File: src/rtl/seq_pkg.sv
// Shared types and constants for the serial pattern transmitter.
package seq_pkg;

    typedef enum logic [1:0] {
        ST_IDLE  = 2'b00,
        ST_SHIFT = 2'b01,
        ST_GAP   = 2'b10,
        ST_DONE  = 2'b11
    } state_t;

    localparam logic [3:0] DEF_PATTERN = 4'b1011;

endpackage

File: src/rtl/seq_tx.sv
// Serial pattern transmitter: sends a WIDTH-bit frame MSB first, repeat_cnt
// times, with GAP idle cycles between frames, then pulses done.
module seq_tx
    import seq_pkg::*;
#(
    parameter int WIDTH = 4,
    parameter int GAP   = 1
) (
    input  logic             clock,
    input  logic             reset,
    input  logic             start,
    input  logic [WIDTH-1:0] pattern,
    // frame count; "repeat" itself is a reserved word in SystemVerilog
    input  logic [3:0]       repeat_cnt,
    output logic             seq_out,
    output logic             seq_valid,
    output logic             busy,
    output logic             done
);

    localparam int BW = (WIDTH > 1) ? $clog2(WIDTH) : 1;

    state_t           state, nxt_state;
    logic [WIDTH-1:0] sh, nxt_sh;
    logic [WIDTH-1:0] pat_q, nxt_pat;
    logic [3:0]       frames, nxt_frames;
    logic [BW-1:0]    bitc, nxt_bitc;
    logic [3:0]       gapc, nxt_gapc;

    always_comb begin
        nxt_state  = state;
        nxt_sh     = sh;
        nxt_pat    = pat_q;
        nxt_frames = frames;
        nxt_bitc   = bitc;
        nxt_gapc   = gapc;
        case (state)
            ST_IDLE: begin
                if (start) begin
                    nxt_sh     = pattern;
                    nxt_pat    = pattern;
                    nxt_frames = repeat_cnt;
                    nxt_bitc   = '0;
                    nxt_gapc   = '0;
                    nxt_state  = (repeat_cnt != 4'd0) ? ST_SHIFT : ST_DONE;
                end
            end
            ST_SHIFT: begin
                if (bitc == BW'(WIDTH - 1)) begin
                    nxt_frames = frames - 4'd1;
                    nxt_bitc   = '0;
                    if (frames == 4'd1) begin
                        nxt_state = ST_DONE;
                    end else if (GAP > 0) begin
                        nxt_state = ST_GAP;
                        nxt_gapc  = '0;
                    end else begin
                        // back-to-back frame: reload with no bubble
                        nxt_sh = pat_q;
                    end
                end else begin
                    nxt_sh   = sh << 1;
                    nxt_bitc = bitc + 1'b1;
                end
            end
            ST_GAP: begin
                if (gapc == 4'(GAP - 1)) begin
                    nxt_state = ST_SHIFT;
                    nxt_sh    = pat_q;
                end else begin
                    nxt_gapc = gapc + 4'd1;
                end
            end
            default: nxt_state = ST_IDLE;
        endcase
    end

    // Outputs are registered from the next-state values so the first frame
    // bit shows up the cycle right after start is sampled.
    always_ff @(posedge clock) begin
        if (reset) begin
            state     <= ST_IDLE;
            sh        <= '0;
            pat_q     <= '0;
            frames    <= '0;
            bitc      <= '0;
            gapc      <= '0;
            seq_out   <= 1'b0;
            seq_valid <= 1'b0;
            busy      <= 1'b0;
            done      <= 1'b0;
        end else begin
            state     <= nxt_state;
            sh        <= nxt_sh;
            pat_q     <= nxt_pat;
            frames    <= nxt_frames;
            bitc      <= nxt_bitc;
            gapc      <= nxt_gapc;
            seq_out   <= (nxt_state == ST_SHIFT) && nxt_sh[WIDTH-1];
            seq_valid <= (nxt_state == ST_SHIFT);
            busy      <= (nxt_state != ST_IDLE);
            done      <= (nxt_state == ST_DONE);
        end
    end

endmodule
File: config.mk
export PLATFORM = asap7
export DESIGN_NAME = seq_tx
export DESIGN_NICKNAME = d
export VERILOG_FILES = /design/src/rtl/seq_pkg.sv /design/src/rtl/seq_tx.sv
export SDC_FILE = /design/constraint.sdc
export NUM_CORES = 1
export LEC_CHECK = 0
export ABC_AREA = 1
export BUFFER_PORTS_ARGS = -buffer_cell BUFx2_ASAP7_75t_R
export CORE_MARGIN = 2.5
export CORE_UTILIZATION = 30
export CORNER = TC
export DETAILED_ROUTE_END_ITERATION = 8
export HOLD_SLACK_MARGIN = 10.0
export PLACE_DENSITY = 0.59
export SYNTH_ARGS = -nofsm -noshare
export SYNTH_HDL_FRONTEND = slang
export SYNTH_SLANG_ARGS = --single-unit
File: constraint.sdc
# times in ps, capacitances in fF
create_clock -name clock -period 290 [get_ports clock]
set_clock_uncertainty 15 [all_clocks]
set_input_delay 87 -clock clock [delete_from_list [all_inputs] [get_ports clock]]
set_output_delay 87 -clock clock [all_outputs]
set_load 5 [all_outputs]
==> flow_summary.toml, run 1 <==
[run_status]
outcome = "complete, no violations"

[flow_run]
cap_violations = 0

[floorplanning]
start_util_pct = 31.9
die_width_um = 13.0
core_sq_um = 60.0
boundaryPins = 15
num_rows = 28
dieArea_sq_um = 169
die_y_um = 13.0

[clocking]
cts_tree = "built"
clkTransAtPathRegs_ps = 39
clock-sinks = 24
clk_latency_ps = 51
htreeDepth = 1
cts_setup_buffers = 0
clock_path_buffers = 2
cts_made_buffers = 3
ctsResizeCount = 0
cts_hold_buf = 0
root_buffer = "BUFx2"

[routing]
ant_nets = 0
vias_per_cell = 5.31
route.detailed.drc = 0
first_iter_violations = 22
drt-total-wl_um = 320
wl_per_cell_um = 1.36
firstDrtPassIters = 3
via_count = 1252

[placed_design]
dp_hpwl_um = 266
dp_slack_ps = 12.3
gp_congestion = 0.498
io_buffers = 14

[synth]
synth_fa_ha_area_share_pct = 0
ys_types = 22
synth_compound_area_share_pct = 26.8
synth_comb_area_leader = "simple AND/OR/NAND/NOR gates"
synthXorXnorAreaFrac_pct = 0.839
yosysSeqAreaShare_pct = 36.6
syn_area_per_cell_sq_um = 0.122
synth_area_sq_um = 19.1
ys_seq_elements = 24
synth_warnings = 1
synth_cells = 157
synth-simple-area-share_pct = 27.2
synthesis.nets = 168

[timing]
hold_violations = 0
tns_ps = 0
max_freq_ghz = 3.72
slew_viol_final = 0
fin_crit_ps = 269
slew_headroom_pct = 77.4
fin_crit_sh_pct = 92.6
rsz0062_at_grt = "false"
tightestPinTransition_ps = 72.4
finalSetupViolCount = 0
holdWs_ps = 36.7
layout_setup_ws_ps = 21.4

[global_route]
grt_pass1_wl_um = 540
track_usage_pct = 2.47
grt_overflow = 0
grt_pass1_vias = 1201
grt_max_degree = 14

[layout]
final_util_pct = 37.6
layout_commonest_cell = "INVx1"
drive_gt1_share_pct = 26.7
num_antenna_cells = 0
fillCellCount = 323
final_cell_mix = "INVx1, DFFHQNx1, NAND2x1"
area_growth_pct = 18.2
num-nets-final = 192

[power]
switchingPower_uw = 65.2
switching_share_pct = 31.5
ir_drop_mv = 2.39
power_density_nw_per_um2 = 9160
combPwrFrac_pct = 23.4
seq_power_share_pct = 53.6
total_power_uw = 207
clkPwrFrac_pct = 23.0
leakagePower_nw = 18.3
internal_power_uw = 142

[worst_setup_path]
rr_startpoint = "state[1]$_SDFF_PP0_"
crit_arrival_ps = 292
end_kind = "register"
cp_max_fo = 5
cp.required_ps = 314
start_kind = "register"
critPathKind = "register to register"
setup.worst_path.start = "state[1]$_SDFF_PP0_"

[hold_path]
worstHoldPathType = "input pin to register"
holdCritStartpoint = "reset"
synth_stat cells:
cell type	number	area [sq um]
AND2x2	4	0.350
AND3x1	6	0.525
AO21x1	11	0.962
AO221x1	1	0.146
AOI21x1	19	2.22
BUFx2	2	0.146
BUFx3	1	0.0875
DFFHQNx1	24	7.00
INVx1	26	1.14
INVx3	1	0.0729
INVx4	2	0.175
NAND2x1	20	1.75
NAND2x2	3	0.437
NAND3x1	3	0.481
NOR2x1	10	0.875
NOR2x2	3	0.437
OA211x2	1	0.117
OA21x2	4	0.408
OAI21x1	11	1.28
OR2x2	2	0.175
OR3x1	2	0.175
XOR2x2	1	0.160
path summary, 6_finish.rpt:
path                            end  slack (ps)  depth (start not counted)
max          frames[1]$_SDFFE_PP0P_          21                          7
max reg2reg  frames[1]$_SDFFE_PP0P_          21                          7
min reg2reg      seq_out$_SDFF_PP0_          50                          3
min          frames[2]$_SDFFE_PP0P_          37                          2
layout make-up:
| cell class | count | area [sq um] | share of cell area, % |
|---|---|---|---|
| tap | 56 | 1.63 | 7.23 |
| timing repair buffer | 22 | 1.72 | 7.62 |
| inverter | 29 | 1.39 | 6.13 |
| sequential | 24 | 7.01 | 31.1 |
| clock buffer | 4 | 0.335 | 1.48 |
| multi-input combinational | 101 | 10.5 | 46.5 |
critical path, cell delays in order, from the launching register on:
cell      delay [ps]
DFFHQNx1          86
INVx4             19
NOR2x2            20
NAND2x1           29
NAND2x1           26
BUFx3             28
AO21x1            23
AOI21x1           12
logic make-up (layout without fill, tap and decap cells):
kind of cell              Yosys count  after routing
and+or+nand+nor                    53             53
DFF                                24             24
AOI/OAI and AO/OA                  47             47
xor gates and xnor gates            1              1
buffers and inverters              32             55
power groups by stage:
stage | sequential (mW) | combinational (mW) | clock [mW]
global route | 0.111 | 0.0513 | 0.0507
CTS | 0.111 | 0.0490 | 0.0488
finish | 0.111 | 0.0484 | 0.0476
detailed placement | 0.115 | 0.0489 | 0
global placement | 0.115 | 0.0489 | 0
floorplan | 0.115 | 0.0387 | 0
registers in the layout (all words and copies together), names as in the netlist:
signal	flops
state	2
pat_q	4
gapc	4
seq_valid	1
seq_out	1
done	1
sh	4
frames	4
bitc	2
busy	1
layer usage:
metal / routed length (um) / part of all wire (%) / global-route usage [%]
M7: 0 / 0 / 0
M6: 0 / 0 / 0
M5: 18 / 5.6 / 1.24
M4: 21 / 6.6 / 0.906
M3: 134 / 42 / 4.18
M2: 145 / 45 / 5.83
stage by stage:
step                instances  area, sq um
finish                    236         22.6
global route              236         22.6
CTS                       236         22.6
detailed placement        232         22.2
global placement          232         22.2
floorplan                 157         19.1
(Power assumes the default switching activity.)
==> run 2, diff against run 1 <==
REMOVE_ABC_BUFFERS = 1   (was unset)
==> run 2 against run 1 <==
  * Sequential share of layout area rose by 0.060 points
  * Utilization fell by 0.073 points
  * Global-route usage rose by 0.090 points
  * Via count fell by 0.88%
  * Setup slack got worse by 6.4 ps
  * Worst hold slack got worse by 1.6 ps
  * Design area fell by 0.19%
  * Power fell by 2.1%
  * Clock power fell by 8.8%
  * Critical endpoint is now frames[2]$_SDFFE_PP0P_
  * Largest cell class unchanged
  * Largest power group unchanged
==> flow_summary.toml, run 2 (synthesized netlist as in run 1, its figures left out) <==
[run_status]
outcome = "complete, no violations"

[routing]
route.detailed.drc = 0
drt-total-wl_um = 330
wl_m2_um = 154
ant_nets = 0
firstDrtPassIters = 3
vias_per_cell = 5.26
via_count = 1241
wl_per_cell_um = 1.40
top_layer_used = "M5"
m4WireLength_um = 24
first_iter_violations = 14
routed-wl-m3_um = 138

[layout]
area_growth_pct = 17.9
num-nets-final = 192
num_antenna_cells = 0
stdcell_area_sq_um = 22.5
final_cell_mix = "INVx1, DFFHQNx1, NAND2x1"
final_util_pct = 37.6
finalNonFillerCells = 236
drive_gt1_share_pct = 26.7
layout_commonest_cell = "INVx1"

[clocking]
clock_path_buffers = 2
clock-sinks = 24
clk_latency_ps = 52
htreeDepth = 1
clkTransAtPathRegs_ps = 45
cts_tree = "built"
cts_hold_buf = 0
cts_made_buffers = 3
root_buffer = "BUFx2"

[timing]
hold_violations = 0
tightestPinTransition_ps = 68.4
fin_crit_ps = 275
max_freq_ghz = 3.64
finalSetupViolCount = 0
tns_ps = 0
layout_setup_ws_ps = 15.0
rsz0062_at_grt = "false"
holdWs_ps = 35.2
fin_crit_sh_pct = 94.8
slew_headroom_pct = 78.6
slew_viol_final = 0

[worst_setup_path]
regToRegSetupSlack_ps = 15
critPathMostFrequentCell = "NAND2x1"
crit_arrival_ps = 296
cp_num_cells = 7
critical_path_buf_inv_count = 2
cpLargestDelayFamily = "flip-flops"
critPathKind = "register to register"
r2r-end = "frames[2]$_SDFFE_PP0P_"
cp_max_fo = 6
cp.required_ps = 311
max_stage_delay_ps = 85
rr_startpoint = "state[1]$_SDFF_PP0_"
crit_chain = "INVx4 -> NOR2x2 -> NAND2x1 -> NAND2x1 -> BUFx3 -> AO21x1 -> AOI21x1"
crit_slowest_cell = "DFFHQNx1"
start_kind = "register"
reg2regPathDepth = 7
end_kind = "register"

[placed_design]
gp_congestion = 0.503
io_buffers = 14
dpl.cell_count = 232
dp_slack_ps = 4.32
dp_hpwl_um = 277
placed_cell_area_sq_um = 22.2

[flow_run]
cap_violations = 0

[floorplanning]
dieArea_sq_um = 169
die_width_um = 13.0
boundaryPins = 15
num_rows = 28
die_y_um = 13.0
core_sq_um = 60.0
start_util_pct = 31.9

[global_route]
grt_overflow = 0
track_usage_pct = 2.56
grt_max_degree = 15
grt_pass1_vias = 1226
grt_pass1_wl_um = 558

[hold_path]
holdPathEnd = "frames[1]$_SDFFE_PP0P_"
min_path_cells = 2
worstHoldPathType = "input pin to register"
holdCritStartpoint = "reset"

[power]
ir_drop_mv = 2.39
power_density_nw_per_um2 = 8990
total_power_uw = 203
leakagePower_nw = 18.3
-- run 2: area by class of cell --
cell class	instances	area, sq um
repair buffers	22	1.72
well taps	56	1.63
flip-flops and latches	24	7.01
multi-input cells	101	10.5
clock inverters	1	0.0729
clock buffers	3	0.219
inverters	29	1.39
fillers	315	37.5
-- run 2: worst max-delay path by stage --
stage | from | end | slack, ps
floorplan | start | frames[3]$_SDFFE_PP0P_ | 5
detailed placement | start | gapc[0]$_SDFFE_PP0P_ | 4
global route | state[0]$_SDFF_PP0_ | gapc[2]$_SDFFE_PP0P_ | 2
global placement | start | gapc[3]$_SDFFE_PP0P_ | 5
CTS | state[0]$_SDFF_PP0_ | gapc[3]$_SDFFE_PP0P_ | 4
finish | state[1]$_SDFF_PP0_ | frames[2]$_SDFFE_PP0P_ | 15
-- run 2: repair_timing --
action                     CTS  global route
gates resized for setup      0             1
setup endpoints to repair    0             5
setup buffers                0             0
-- run 2: layer usage --
metal	vias up	global-route usage, %
M1	545	-
M2	653	6.13
M3	32	4.20
M4	11	1.33
M5	0	0.947
M6	0	0
M7	-	0
-- run 2: power breakdown --
part	total (mW)	internal [mW]	switching (mW)
sequential	0.111	0.105	0.00593
clock	0.0434	0.0122	0.0312
combinational	0.0481	0.0191	0.0290
total	0.203	0.137	0.0661
==> run 3, diff against run 2 <==
RECOVER_POWER = 100   (was unset)
==> run 3 against run 2 <==
  * Setup slack better by 0.45 ps
  * Maximum frequency increased by 0.16%
  * Final cell count stayed put
  * Largest cell class unchanged
  * Largest power group unchanged
  * Highest routed layer unchanged
==> flow_summary.toml, run 3 (synthesized netlist as in run 1, its figures left out) <==
[clocking]
cts_tree = "built"
cts_hold_buf = 0
clkTransAtPathRegs_ps = 45
ctsResizeCount = 0
clk_latency_ps = 52
clock_path_buffers = 2
htreeDepth = 1
cts_made_buffers = 3
clock-sinks = 24
cts_setup_buffers = 0
root_buffer = "BUFx2"

[layout]
final_cell_mix = "INVx1, DFFHQNx1, NAND2x1"
num-nets-final = 192
layout_commonest_cell = "INVx1"
drive_gt1_share_pct = 26.7
regArea_sq_um = 7.01
stdcell_area_sq_um = 22.5
num_antenna_cells = 0
multiInputGateArea_sq_um = 10.5
area_growth_pct = 17.8
fillCellCount = 314

[run_status]
outcome = "complete, no violations"

[timing]
fin_crit_sh_pct = 94.7
tns_ps = 0
finalSetupViolCount = 0
rsz0062_at_grt = "false"
hold_violations = 0
slew_headroom_pct = 78.6
slew_viol_final = 0
fin_crit_ps = 275
tightestPinTransition_ps = 68.4
max_freq_ghz = 3.64
holdWs_ps = 35.3

[power]
ir_drop_mv = 2.39
leakagePower_nw = 18.2
total_power_uw = 202
power_density_nw_per_um2 = 8990

[routing]
wl_m2_um = 154
firstDrtPassIters = 3
m4WireLength_um = 24
first_iter_violations = 14
wl_per_cell_um = 1.40
routed-wl-m3_um = 138
via_count = 1243
top_layer_used = "M5"
vias_per_cell = 5.27
route.detailed.drc = 0
drt-total-wl_um = 330
ant_nets = 0

[floorplanning]
dieArea_sq_um = 169
boundaryPins = 15
core_sq_um = 60.0
die_y_um = 13.0
start_util_pct = 31.9
num_rows = 28
die_width_um = 13.0

[worst_setup_path]
crit_slowest_cell = "DFFHQNx2"
crit_arrival_ps = 294
cp.required_ps = 310
critPathKind = "register to register"
end_kind = "register"
crit_chain = "INVx3 -> NOR2x2 -> INVx1 -> OAI21x1 -> NOR2x2 -> INVx1 -> OAI21x1 -> AOI21x1"
cp_max_fo = 6
start_kind = "register"
max_stage_delay_ps = 81

[placed_design]
placed_cell_area_sq_um = 22.2
dp_hpwl_um = 277
io_buffers = 14
gp_congestion = 0.503

[global_route]
grt_max_degree = 15
track_usage_pct = 2.56
grt_pass1_vias = 1226
grt_pass1_wl_um = 558
grt_overflow = 0

[flow_run]
cap_violations = 0

[hold_path]
worstHoldPathType = "input pin to register"
## run 3: changes by cell type in the layout (fill, tap and decap cells not counted)
cell   before  now
BUFx2      17   19
BUFx3       8    6
## run 3: metal layers
| metal | GRT usage (%) | up-vias |
|---|---|---|
| M6 | 0 | 0 |
| M5 | 0.947 | 0 |
| M2 | 6.13 | 653 |
| M7 | 0 | - |
| M3 | 4.20 | 34 |
| M1 | - | 545 |
| M4 | 1.33 | 11 |
## run 3: cell type report
cell class | count | area share [%]
clock buffers | 3 | 0.972
clock inverters | 1 | 0.324
inverters | 29 | 6.15
multi-input cells | 101 | 46.6
flip-flops and latches | 24 | 31.2
well taps | 56 | 7.25
repair buffers | 22 | 7.51
## run 3: worst paths after layout
check | to | cells after the start | slack (ps) | startpoint
min reg2reg | seq_out$_SDFF_PP0_ | 3 | 49 | sh[3]$_SDFF_PP0_
max reg2reg | gapc[2]$_SDFFE_PP0P_ | 8 | 15 | state[0]$_SDFF_PP0_
max | gapc[2]$_SDFFE_PP0P_ | 8 | 15 | state[0]$_SDFF_PP0_
min | frames[1]$_SDFFE_PP0P_ | 2 | 35 | reset
## run 3: worst max-delay path, delay by kind of cell, from the launching register on
kind,cells,cell delay (ps)
simple gates,2,35
buf+inv,3,70
compound gates,3,54
flops,1,81
## run 3: power by group
group | internal (mW) | leakage (nW) | total [mW] | switching [mW]
combinational | 0.0190 | 12.5 | 0.0479 | 0.0290
sequential | 0.105 | 5.41 | 0.111 | 0.00592
clock | 0.0122 | 0.281 | 0.0434 | 0.0311
## run 3: through the flow
| step | util [%] | instances | setup WS [ps] |
|---|---|---|---|
| floorplan | - | 154 | 4.87 |
| global placement | 37.1 | 232 | 4.70 |
| detailed placement | 37.1 | 232 | 4.32 |
| CTS | 37.5 | 236 | 3.53 |
| global route | 37.5 | 236 | 2.31 |
| finish | 37.5 | 236 | 15.5 |
